--- config.mk ---
export PLATFORM = asap7
export DESIGN_NAME = prm_edge_scan
export DESIGN_NICKNAME = d
export VERILOG_FILES = /design/src/rtl/prm_scan_pkg.sv /design/src/rtl/prm_mask_packer.sv /design/src/rtl/prm_edge_scan.sv
export SDC_FILE = /design/constraint.sdc
export NUM_CORES = 1
export LEC_CHECK = 0
export ABC_AREA = 0
export ABC_CLOCK_PERIOD_IN_PS = 550
export CAP_MARGIN = 20
export CORE_AREA = 2 2 16.5 16.7
export CORNER = WC
export CTS_BUF_LIST = BUFx16f_ASAP7_75t_R
export DETAILED_ROUTE_END_ITERATION = 8
export DIE_AREA = 0 0 18.5 18.7
export DONT_BUFFER_PORTS = 1
export GPL_TIMING_DRIVEN = 0
export SKIP_CTS_REPAIR_TIMING = 1
export SLEW_MARGIN = 20
export SYNTH_ARGS = -nofsm -noshare
export SYNTH_HDL_FRONTEND = slang
export SYNTH_SLANG_ARGS = --single-unit
--- constraint.sdc ---
# times in ps, capacitances in fF
create_clock -name clk -period 550 [get_ports clk]
set_input_delay 27.5 -clock clk [delete_from_list [all_inputs] [get_ports clk]]
set_output_delay 27.5 -clock clk [all_outputs]
set_load 2 [all_outputs]
--- src/rtl/prm_scan_pkg.sv ---
// Shared definitions for the PRM edge scanner: default code/word widths
// and the scan controller state encoding.
package prm_scan_pkg;

    // Width of the edge/configuration code handed to the obstacle checker.
    localparam int CODE_W_DEFAULT = 15;

    // Number of mask bits packed into one output word.
    localparam int WORD_W_DEFAULT = 32;

    // Scan controller states.
    typedef enum logic [1:0] {
        ST_IDLE  = 2'd0,
        ST_SCAN  = 2'd1,
        ST_FLUSH = 2'd2
    } scan_state_t;

endpackage

--- src/rtl/prm_mask_packer.sv ---
// Mask bit packer: collects one mask bit per consume strobe, LSB first,
// into a word register. The word moves to an output holding register when
// it is full or when the bit is the final one of the scan. The holding
// register keeps its contents until the consumer accepts it. The caller
// only asserts consume when the holding register is empty or being
// accepted in the same cycle.
module prm_mask_packer
    import prm_scan_pkg::*;
#(
    parameter int WORD_W = WORD_W_DEFAULT
) (
    input  logic                      clk,
    input  logic                      rst,
    input  logic                      clear,
    input  logic                      consume,
    input  logic                      mask_bit,
    input  logic                      last_bit,
    input  logic                      out_ready,
    output logic [WORD_W-1:0]         out_data,
    output logic [$clog2(WORD_W):0]   out_nbits,
    output logic                      out_valid,
    output logic                      out_last
);

    localparam int POS_W   = $clog2(WORD_W);
    localparam int NBITS_W = POS_W + 1;

    logic [WORD_W-1:0] pack_reg;
    logic [POS_W-1:0]  bitpos;
    logic [WORD_W-1:0] packed_word;
    logic [WORD_W-1:0] bit_one_hot;
    logic              word_full;
    logic              word_close;

    // Word as it would look with the incoming bit placed at bitpos; bits
    // above bitpos are always zero because the register is cleared on
    // every word hand-off.
    always_comb begin
        bit_one_hot = '0;
        bit_one_hot[bitpos] = mask_bit;
        packed_word = pack_reg | bit_one_hot;
        word_full   = (bitpos == POS_W'(WORD_W - 1));
        word_close  = word_full | last_bit;
    end

    // Packing register, bit position and output holding register.
    always_ff @(posedge clk or posedge rst) begin
        if (rst) begin
            pack_reg  <= '0;
            bitpos    <= '0;
            out_data  <= '0;
            out_nbits <= '0;
            out_valid <= 1'b0;
            out_last  <= 1'b0;
        end else if (clear) begin
            pack_reg  <= '0;
            bitpos    <= '0;
            out_valid <= 1'b0;
            out_last  <= 1'b0;
        end else begin
            if (out_valid && out_ready) begin
                out_valid <= 1'b0;
            end
            if (consume) begin
                if (word_close) begin
                    out_data  <= packed_word;
                    out_nbits <= NBITS_W'(bitpos) + NBITS_W'(1);
                    out_valid <= 1'b1;
                    out_last  <= last_bit;
                    pack_reg  <= '0;
                    bitpos    <= '0;
                end else begin
                    pack_reg  <= packed_word;
                    bitpos    <= bitpos + POS_W'(1);
                end
            end
        end
    end

endmodule

--- src/rtl/prm_edge_scan.sv ---
// PRM edge scanner top. Walks a range of edge codes, presents each code to
// an external combinational obstacle checker and packs the returned mask
// bits into words for a ready/valid consumer.
// Optional feature: define PRM_EDGE_SCAN_CNT_EN to add the blocked_cnt
// output, counting mask bits equal to 1 consumed during the current scan.
module prm_edge_scan
    import prm_scan_pkg::*;
#(
    parameter int CODE_W = CODE_W_DEFAULT,
    parameter int WORD_W = WORD_W_DEFAULT
) (
    input  logic                      clk,
    input  logic                      rst,
    input  logic                      start,
    input  logic [CODE_W-1:0]         start_idx,
    input  logic [CODE_W:0]           count,
    input  logic                      abort,
    output logic [CODE_W-1:0]         chk_code,
    input  logic                      chk_mask,
    output logic [WORD_W-1:0]         out_data,
    output logic [$clog2(WORD_W):0]   out_nbits,
    output logic                      out_last,
    output logic                      out_valid,
    input  logic                      out_ready,
    output logic                      busy,
    output logic                      done
`ifdef PRM_EDGE_SCAN_CNT_EN
    ,
    output logic [CODE_W:0]           blocked_cnt
`endif
);

    localparam int REM_W = CODE_W + 1;

    scan_state_t       state;
    scan_state_t       state_next;
    logic [CODE_W-1:0] chk_code_next;
    logic [REM_W-1:0]  remaining;
    logic [REM_W-1:0]  remaining_next;
    logic              done_next;
    logic              consume;
    logic              last_bit;

    // The bit being consumed is the final one of the scan.
    assign last_bit = (remaining == REM_W'(1));

    assign busy = (state != ST_IDLE);

    // Next-state logic: abort overrides everything; a SCAN cycle only
    // advances when the output holding register can take a word.
    always_comb begin
        state_next     = state;
        chk_code_next  = chk_code;
        remaining_next = remaining;
        done_next      = 1'b0;
        consume        = 1'b0;
        if (abort) begin
            state_next     = ST_IDLE;
            remaining_next = '0;
        end else begin
            case (state)
                ST_IDLE: begin
                    if (start) begin
                        if (count == '0) begin
                            done_next = 1'b1;
                        end else begin
                            chk_code_next  = start_idx;
                            remaining_next = count;
                            state_next     = ST_SCAN;
                        end
                    end
                end
                ST_SCAN: begin
                    if (!out_valid || out_ready) begin
                        consume        = 1'b1;
                        chk_code_next  = chk_code + CODE_W'(1);
                        remaining_next = remaining - REM_W'(1);
                        if (last_bit) begin
                            state_next = ST_FLUSH;
                        end
                    end
                end
                ST_FLUSH: begin
                    if (out_valid && out_ready) begin
                        done_next  = 1'b1;
                        state_next = ST_IDLE;
                    end
                end
                default: begin
                    state_next = ST_IDLE;
                end
            endcase
        end
    end

    // Controller registers: state, current code, codes left, done pulse.
    always_ff @(posedge clk or posedge rst) begin
        if (rst) begin
            state     <= ST_IDLE;
            chk_code  <= '0;
            remaining <= '0;
            done      <= 1'b0;
        end else begin
            state     <= state_next;
            chk_code  <= chk_code_next;
            remaining <= remaining_next;
            done      <= done_next;
        end
    end

    prm_mask_packer #(
        .WORD_W (WORD_W)
    ) u_packer (
        .clk       (clk),
        .rst       (rst),
        .clear     (abort),
        .consume   (consume),
        .mask_bit  (chk_mask),
        .last_bit  (last_bit),
        .out_ready (out_ready),
        .out_data  (out_data),
        .out_nbits (out_nbits),
        .out_valid (out_valid),
        .out_last  (out_last)
    );

`ifdef PRM_EDGE_SCAN_CNT_EN
    logic start_ok;

    // A start is accepted only from IDLE and only when not aborted.
    assign start_ok = (state == ST_IDLE) && start && !abort;

    // Count consumed mask ones; cleared by an accepted start, held after done.
    always_ff @(posedge clk or posedge rst) begin
        if (rst) begin
            blocked_cnt <= '0;
        end else if (start_ok) begin
            blocked_cnt <= '0;
        end else if (consume && chk_mask) begin
            blocked_cnt <= blocked_cnt + REM_W'(1);
        end
    end
`endif

endmodule

==> results.md, run 1 <==
* Syn avg cell area at 0.1428 um2
* Nets at 839
* Core footprint at 206.3 um2
* Largest net degree at the start of global routing at 48
* Crit Path Category: reg2reg
* Final hold slack at 3.932 ps
* Hold WC Path Type: in2async
* Dpl ws at 44.99 ps
* Post-route DRC violation count at 0
* RSZ-0062 raised after global routing: no
* Power per standard cell area at 4694 nW/um2
* Buf/Inv on CP at 3
* Initial drt markers at 124
* Worst path max stage delay at 107 ps
* Max-slew violation count at 0
* Largest area contributor in the netlist: DFFASRHQNx1
* I/O pin count at 94
* DRT Pass-1 Iters at 3
* Finish-stage setup viols at 0
* R2R cell count at 7
* Final setup TNS at 0 ps
* Seq/Total Area, Yosys at 45.41%
* Slew @ Worst Pin at 144.1 ps
* Num CTS Buffers at 9
* Die Ht at 18.70 um
* Ys async rst share at 100.0%
* Vias in the first global route at 6039
* Routed WL per cell at 2.382 um
* Clock Skews at 7.818 ps
* Slowest CP cell: DFFASRHQNx1
* Fmax at 1949 MHz
* CP dominant cell by count: BUFx2
* Drt total wl at 2175 um
* Fin crit period at 513.0 ps
* Fin. Hold Viols at 0
* Clock buffer depth at 2
* Vias per cell at 7.307
* # diodes at 0
* First-pass GRT wire length at 3359 um
* Post-route setup slack at 37.00 ps
* Cell family with the largest share of critical-path delay: buffers and inverters
* GRT overflow at 0
* Netlist cell types at 32
* Routed vias at 6671
* Worst-path cell chain: BUFx2 > AND2x2 > AND3x1 > BUFx2 > OAI21x1 > BUFx2 > AND3x1
* H-Tree Depth at 3
* Share of the synthesized area in the top cell type at 45.41%
* Final core area utilization at 51.90%
* Clock-pin slew on the worst setup and hold paths at 20 ps
* Final Cycle Share at 93.27%
* Status: completed
* Root Driver: BUFx16f
* Critical register-to-register path startpoint: state[1]$_DFFE_PP0P_
* Clock Latency Late Sink at 70 ps
* Crit start category: flip-flop
* R2R Path End: u_packer.pack_reg[1]$_DFFE_PP0P_
* Slew margin rel. at 54.95%
* Crit path max fanout at 10
* Dpl hpwl at 1595 um
* Max VDD drop at 0.002094 V
* Effective utilization at floorplan at 44.92%
* Area contributors post-synth: DFFASRHQNx1 (45%), AOI21x1 (5.9%), OA211x2 (5.8%), OA21x2 (5.2%), OAI21x1 (5.2%)
* Lkg Pwr at 1.107 uW
* Final ANT Viol Nets at 0
* CP endpoint kind: flip-flop
* Crit path DAT at 549 ps
* Ys flop type: DFFASRHQNx1
* Layout area overhead at 15.56%
* Number of port buffers at 0
* Synth top cells by count: DFFASRHQNx1 (111), INVx1 (72), BUFx2 (58), AOI21x1 (47), OA21x2 (47)
* Seq cells post-synth at 111
* Sink Count at 111
* R2r setup slk at 37 ps
* Mapped Cells at 649
* CTS tree: done
* Ys Warns at 1
* GRT Total Usage at 7.579%
* Die Area at 346.0 um2
* Proportion of layout cells with a drive suffix above 1 at 29.49%
* Final GP Congestion at 0.5472
* Syn Std Cell Area at 92.67 um2
* Count leader, synth: DFFASRHQNx1
* Die Wd at 18.50 um
* Row count at 53
* Max Cap Viol at 0
* Required @ worst endpoint at 586 ps
-- logic make-up after synthesis --
logic type,count (synthesis),synth area share (%)
AOI/OAI and AO/OA,259,31.48
xor gates and xnor gates,8,1.385
buffers and inverters,135,8.527
DFF,111,45.41
other,1,0.04720
and+or+nand+nor,135,13.15
-- layout make-up --
class	count	area, um2
plain buffers	62	4.695
clock buffers	9	2.887
clock inverters	7	0.4957
fillers	1107	99.23
inverters	73	3.281
multi-input cells	402	42.65
flip-flops and latches	111	42.08
well taps	106	3.091
tie cells	111	4.855
repair buffers	32	3.062
-- per-stage QoR --
stage	total power (uW)	cells	cell area, um2
after floorplan	318.0	759	97.50
after global placement	336.7	865	100.6
after detailed placement	339.9	867	101.5
after CTS	502.7	883	104.9
after global routing	521.9	913	107.1
final	502.6	913	107.1
-- routing by layer --
metal	share of wire (%)	vias up	global-route usage, %	routed length (um)
M3	49	369	15.46	1076
M4	11	53	3.402	230
M1	-	2472	-	-
M6	0	0	0	0
M7	0	-	0	0
M2	37	3777	16.12	795
M5	3.3	0	1.991	72
-- cells in the final DEF (no fill, tap or decap), drive strengths merged, types with 19 or more instances in the layout --
| cell type | Yosys | layout |
|---|---|---|
| DFFASRHQN | 111 | 111 |
| TIEHI | 1 | 111 |
| BUF | 62 | 103 |
| INV | 73 | 80 |
| AOI21 | 47 | 47 |
| OA21 | 47 | 47 |
| OA211 | 46 | 46 |
| AO21 | 44 | 44 |
| OAI21 | 41 | 41 |
| AND3 | 41 | 41 |
| OR3 | 21 | 21 |
| NAND2 | 19 | 19 |
-- where the power goes --
group	switching, uW	total [uW]	internal, uW
registers	24.2	205	180
logic	77.8	134	55.8
clock network	72.2	164	91.5
-- tightest hold or removal path, cell delays in order --
cell and delay (ps):
BUFx2 29, INVx6 15, BUFx24 37
-- worst max-delay path by stage --
stage / endpoint / cells after the start / start
after global placement: u_packer.pack_reg[1]$_DFFE_PP0P_ / 7 / state[1]$_DFFE_PP0P_
after global routing: u_packer.pack_reg[1]$_DFFE_PP0P_ / 7 / state[1]$_DFFE_PP0P_
after floorplan: u_packer.out_nbits[3]$_DFFE_PP0P_ / 6 / remaining[4]$_DFFE_PP0P_
final: u_packer.pack_reg[1]$_DFFE_PP0P_ / 7 / state[1]$_DFFE_PP0P_
after detailed placement: u_packer.pack_reg[1]$_DFFE_PP0P_ / 7 / state[1]$_DFFE_PP0P_
after CTS: u_packer.pack_reg[1]$_DFFE_PP0P_ / 7 / state[1]$_DFFE_PP0P_
(Power assumes the default switching activity.)
==> inputs of run 2 (changes only) <==
- ABC_CLOCK_PERIOD_IN_PS: 550 -> 570
- clock period: 550 -> 570 ps (I/O delays scaled with it)
==> run 2 against run 1 <==
Global-route usage shrank 0.052 points. Wire length grew 1.1%. Sequential cell count stayed put. Final cell count is the same. Total power decreased by 3.3%. Largest power group unchanged.
==> results.md, run 2 (synthesized netlist as in run 1, its figures left out) <==
* Finished Layout Cells at 913 (unchanged)
* Clock-pin slew on the worst setup and hold paths at 21 ps (about the same)
* Crit path DAT at 541 ps (-7 ps)
* DRT Pass-1 Iters at 3 (unchanged)
* CTS tree: done
* Root Driver: BUFx16f
* Crit Path Category: reg2reg
* Sink Count at 111 (unchanged)
* Critical register-to-register path startpoint: state[1]$_DFFE_PP0P_
* Clock Latency Late Sink at 68 ps (-2 ps)
* Proportion of layout cells with a drive suffix above 1 at 29.37% (-0.12 points)
* Final setup TNS at 0 ps (unchanged)
* Largest net degree at the start of global routing at 34 (-29%)
* Vias per cell at 7.460 (+2.1%)
* Post-route DRC violation count at 0 (unchanged)
* R2R cell count at 7 (unchanged)
* Die Area at 346.0 um2 (unchanged)
* Lkg Pwr at 1.108 uW (about the same)
* Die Wd at 18.50 um (unchanged)
* Clock buffer depth at 2 (unchanged)
* Fin crit period at 507.2 ps (-5.831 ps)
* Commonest non-fill, non-tap cells in the layout: DFFASRHQNx1 (111), TIEHIx1 (111), BUFx2 (88)
* Row count at 53 (unchanged)
* R2R Path End: u_packer.pack_reg[0]$_DFFE_PP0P_
* Die Ht at 18.70 um (unchanged)
* Final ANT Viol Nets at 0 (unchanged)
* WL M2 at 795 um (unchanged)
* Max VDD drop at 0.001921 V (-8.2%)
* Max-slew violation count at 0 (unchanged)
* Power per standard cell area at 4535 nW/um2 (-3.4%)
* M3 wire length at 1085 um (+0.84%)
* Fin. Hold Viols at 0 (unchanged)
* Effective utilization at floorplan at 44.92% (unchanged)
* Routed WL per cell at 2.409 um (+1.1%)
* Worst setup path start: state[1]$_DFFE_PP0P_
* I/O pin count at 94 (unchanged)
* Layout area overhead at 15.59% (about the same)
* Finish-stage setup viols at 0 (unchanged)
* Number of port buffers at 0 (unchanged)
* Dpl cells at 868 (+0.12%)
* Final GP Congestion at 0.5489 (+0.31%)
* CP endpoint kind: flip-flop
* Core footprint at 206.3 um2 (unchanged)
* H-Tree Depth at 3 (unchanged)
* M4 WL at 250 um (+8.7%)
* Dpl ws at 68.37 ps (+23.38 ps)
* First-pass GRT wire length at 3373 um (+0.42%)
* Nets at 840 (+0.12%)
* Routed vias at 6811 (+2.1%)
* R2r setup slk at 63 ps (+26 ps)
* GRT overflow at 0 (unchanged)
* Slew margin rel. at 42.90% (-12 points)
* Dpl hpwl at 1620 um (+1.6%)
* Crit start category: flip-flop
* # diodes at 0 (unchanged)
* Hold WC Path Type: in2async
* Slew @ Worst Pin at 182.7 ps (+38.58 ps)
* Status: completed
* Vias in the first global route at 6169 (+2.2%)
* GRT Total Usage at 7.527% (-0.052 points)
* Fmax at 1972 MHz (+1.1%)
* Drt total wl at 2199 um (+1.1%)
* Initial drt markers at 166 (+34%)
* Total power at 485.8 uW (-3.3%)
* Required @ worst endpoint at 604 ps (+19 ps)
* RSZ-0062 raised after global routing: no
* Num CTS Buffers at 9 (unchanged)
* Max Cap Viol at 0 (unchanged)
* Final Cycle Share at 88.98% (-4.3 points)
* Crit path max fanout at 10 (unchanged)
* CP Capture Point: u_packer.pack_reg[0]$_DFFE_PP0P_
* Clock Skews at 6.278 ps (-1.540 ps)
* Post-route setup slack at 62.83 ps (+25.83 ps)
## run 2: cell types whose count changed in the layout (fill, tap and decap cells not counted)
cell / change
BUFx16f: +3
BUFx24: -2
INVx1: +1
INVx2: -4
INVx3: +1
INVx4: +2
INVx6: -1
## run 2: power by group
| group | total (uW) | internal (uW) | leakage, uW | switching, uW |
|---|---|---|---|---|
| Sequential | 197 | 174 | 0.258 | 23.3 |
| Combinational | 130 | 53.9 | 0.779 | 75.7 |
| Clock | 158 | 88.4 | 0.0707 | 69.7 |
## run 2: critical path, stage by stage (launching register included)
cell	delay, ps
DFFASRHQNx1	103
BUFx2	61
AND2x2	60
AND3x1	34
BUFx2	45
OAI21x1	38
BUFx2	78
AND3x1	49
## run 2: routing by layer
metal / share of wire (%) / up-vias / GRT usage [%]
M7: 0 / - / 0
M6: 0 / 0 / 0
M5: 3.0 / 2 / 1.874
M4: 11 / 62 / 3.279
M3: 49 / 436 / 15.48
M2: 36 / 3838 / 16.05
M1: - / 2473 / -
## run 2: worst min path at each step
stage | start | to | slack (ps) | cells after the start
floorplan | start_idx[2] | chk_code[2]$_DFFE_PP0P_ | 40 | 2
global placement | start_idx[2] | chk_code[2]$_DFFE_PP0P_ | 41 | 2
detailed placement | rst | u_packer.out_data[2]$_DFFE_PP0P_ | 32 | 1
CTS | rst | u_packer.out_data[2]$_DFFE_PP0P_ | -47 | 1
global route | rst | u_packer.out_nbits[5]$_DFFE_PP0P_ | 2 | 3
finish | rst | u_packer.out_nbits[0]$_DFFE_PP0P_ | 3 | 3
## run 2: final cells by class
| class | instances | area (um2) |
|---|---|---|
| sequential | 111 | 42.08 |
| clock inverter | 6 | 0.4666 |
| buffer | 62 | 4.695 |
| timing repair buffer | 33 | 3.149 |
| inverter | 73 | 3.251 |
| clock buffer | 9 | 2.887 |
| fill | 1127 | 99.20 |
| multi-input combinational | 402 | 42.65 |
| tie | 111 | 4.855 |
| tap | 106 | 3.091 |
## run 2: through the flow
| stage | util (%) | instance area, um2 | hold slack, ps |
|---|---|---|---|
| 2_1_floorplan | - | 97.48 | 40.38 |
| 3_3_place_gp | 48.75 | 100.6 | 41.08 |
| 3_5_place_dp | 49.23 | 101.6 | 32.00 |
| 4_1_cts | 50.86 | 104.9 | -47.27 |
| 5_1_grt | 51.92 | 107.1 | 1.785 |
| 6_report | 51.92 | 107.1 | 2.623 |
==> inputs of run 3 (changes only) <==
- PLACE_DENSITY_LB_ADDON: default -> 0.12
==> run 3 against run 2 <==
Critical path depth unchanged. Critical endpoint is now u_packer.pack_reg[1]$_DFFE_PP0P_. Register-to-register slack worse by 4 ps. Die area unchanged. Largest power group unchanged. Via count up 0.15%. Sequential cell count unchanged. Total power down 0.92%. Worst hold slack about the same. Non-clock buffer count down 1.
==> results.md, run 3 (synthesized netlist as in run 1, its figures left out) <==
* R2R cell count at 7 (unchanged)
* Lkg Pwr at 1.108 uW (about the same)
* M4 WL at 263 um (+5.2%)
* Final Cycle Share at 89.67% (+0.69 points)
* RSZ-0062 raised after global routing: no
* Dpl hpwl at 1617 um (-0.20%)
* Slew margin rel. at 57.38% (+14 points)
* DRT Pass-1 Iters at 4 (+1)
* M3 wire length at 1099 um (+1.3%)
* Die Wd at 18.50 um (unchanged)
* Max Cap Viol at 0 (unchanged)
* Cell family with the largest share of critical-path delay: buffers and inverters
* Final ANT Viol Nets at 0 (unchanged)
* Layout area overhead at 15.58% (about the same)
* Core footprint at 206.3 um2 (unchanged)
* Number of port buffers at 0 (unchanged)
* CTS tree: done
* Hold WC Path Type: in2async
* Largest net degree at the start of global routing at 30 (-12%)
* Vias in the first global route at 6091 (-1.3%)
* # fillers at 1085 (-3.7%)
* WL M2 at 771 um (-3.0%)
* Clock Skews at 7.027 ps (+0.7495 ps)
* Status: completed
* I/O pin count at 94 (unchanged)
* Max-slew violation count at 0 (unchanged)
* Die Area at 346.0 um2 (unchanged)
* Required @ worst endpoint at 605 ps (about the same)
* Clock-pin slew on the worst setup and hold paths at 19 ps (-2 ps)
* GRT Total Usage at 7.565% (+0.038 points)
* CP endpoint kind: flip-flop
* Effective utilization at floorplan at 44.92% (unchanged)
* Total power at 481.4 uW (-0.92%)
* # diodes at 0 (unchanged)
* Final GP Congestion at 0.5510 (+0.38%)
* Sink Count at 111 (unchanged)
* Num CTS Buffers at 9 (unchanged)
* First-pass GRT wire length at 3367 um (-0.18%)
* Top Metal Used: M5
* Clock Latency Late Sink at 70 ps (about the same)
* H-Tree Depth at 3 (unchanged)
* Initial drt markers at 182 (+9.6%)
* Vias per cell at 7.479 (+0.26%)
* Die Ht at 18.70 um (unchanged)
* WP depth at 7 (unchanged)
* Crit Path Category: reg2reg
* Proportion of layout cells with a drive suffix above 1 at 29.16% (-0.21 points)
* Routed vias at 6821 (+0.15%)
* Buf/Inv on CP at 3 (unchanged)
* Worst-path cell chain: BUFx2 > AND2x2 > AND3x1 > BUFx2 > OAI21x1 > BUFx2 > AND3x1
* Fin crit period at 511.1 ps (+3.954 ps)
* Crit start category: flip-flop
* CP dominant cell by count: BUFx2
* Post-route DRC violation count at 0 (unchanged)
* Worst path max stage delay at 103 ps (about the same)
* Slew @ Worst Pin at 136.4 ps (-46.34 ps)
* Routed WL per cell at 2.402 um (-0.25%)
* Fin. Hold Viols at 0 (unchanged)
* Row count at 53 (unchanged)
* Nets at 839 (-0.12%)
* Crit path DAT at 546 ps (+4 ps)
* Slowest CP cell: DFFASRHQNx1
* Finish-stage setup viols at 0 (unchanged)
* Clock buffer depth at 2 (unchanged)
* GRT overflow at 0 (unchanged)
* Final hold slack at 2.581 ps (-0.04154 ps)
* Commonest non-fill, non-tap cells in the layout: DFFASRHQNx1 (111), TIEHIx1 (111), BUFx2 (86)
* Max VDD drop at 0.001548 V (-19%)
* Fmax at 1956 MHz (-0.77%)
* Crit path max fanout at 10 (unchanged)
* Root Driver: BUFx16f
* Power per standard cell area at 4494 nW/um2 (-0.90%)
* Drt total wl at 2191 um (-0.36%)
run 3: changes by cell type in the layout (fill, tap and decap cells not counted), sizes merged:
cell	change
BUF	-1
run 3: final cells by class:
type                       count  area (um2)  share of cell area, %
tap                          106       3.091                  2.886
tie                          111       4.855                  4.533
buffer                        62       4.695                  4.383
timing repair buffer          32       3.237                  3.022
sequential                   111       42.08                  39.29
inverter                      73       3.251                  3.036
clock inverter                 6      0.3645                 0.3403
clock buffer                   9       2.887                  2.695
multi-input combinational    402       42.65                  39.82
run 3: worst paths after layout:
kind                            slack [ps]                                 to                              start
max in group asynchronous              491  u_packer.out_data[22]$_DFFE_PP0P_                                rst
worst max register to register          59   u_packer.pack_reg[1]$_DFFE_PP0P_               state[1]$_DFFE_PP0P_
worst min-delay path                     3   u_packer.out_data[1]$_DFFE_PP0P_                                rst
worst min register to register          83  u_packer.out_data[15]$_DFFE_PP0P_  u_packer.out_data[15]$_DFFE_PP0P_
min in group clk                         3            chk_code[9]$_DFFE_PP0P_                       start_idx[9]
worst max-delay path                    59   u_packer.pack_reg[1]$_DFFE_PP0P_               state[1]$_DFFE_PP0P_
run 3: metal layers:
layer	vias up	track usage [%]
M1	2471	-
M2	3829	16.29
M3	449	15.42
M4	72	3.312
M5	0	1.862
M6	0	0
M7	-	0
run 3: where the power goes:
group	switching [uW]	internal [uW]
logic	75.7	54.1
registers	23.4	174
clock network	66.2	87.2
total	165	315
run 3: stage by stage:
step / setup TNS (ps) / worst slack (ps) / area (um2) / util [%] / std cells
2_1_floorplan: 0 / 18.10 / 97.48 / - / 759
4_1_cts: 0 / 62.03 / 105.1 / 50.92 / 884
3_3_place_gp: -14513 / -134.7 / 100.6 / 48.75 / 865
5_1_grt: 0 / 46.54 / 107.1 / 51.91 / 912
3_5_place_dp: 0 / 66.38 / 101.8 / 49.35 / 869
6_report: 0 / 58.88 / 107.1 / 51.91 / 912
run 3: tightest hold or removal path: stages:
cell	delay, ps
BUFx2	27
INVx4	17
BUFx16f	35
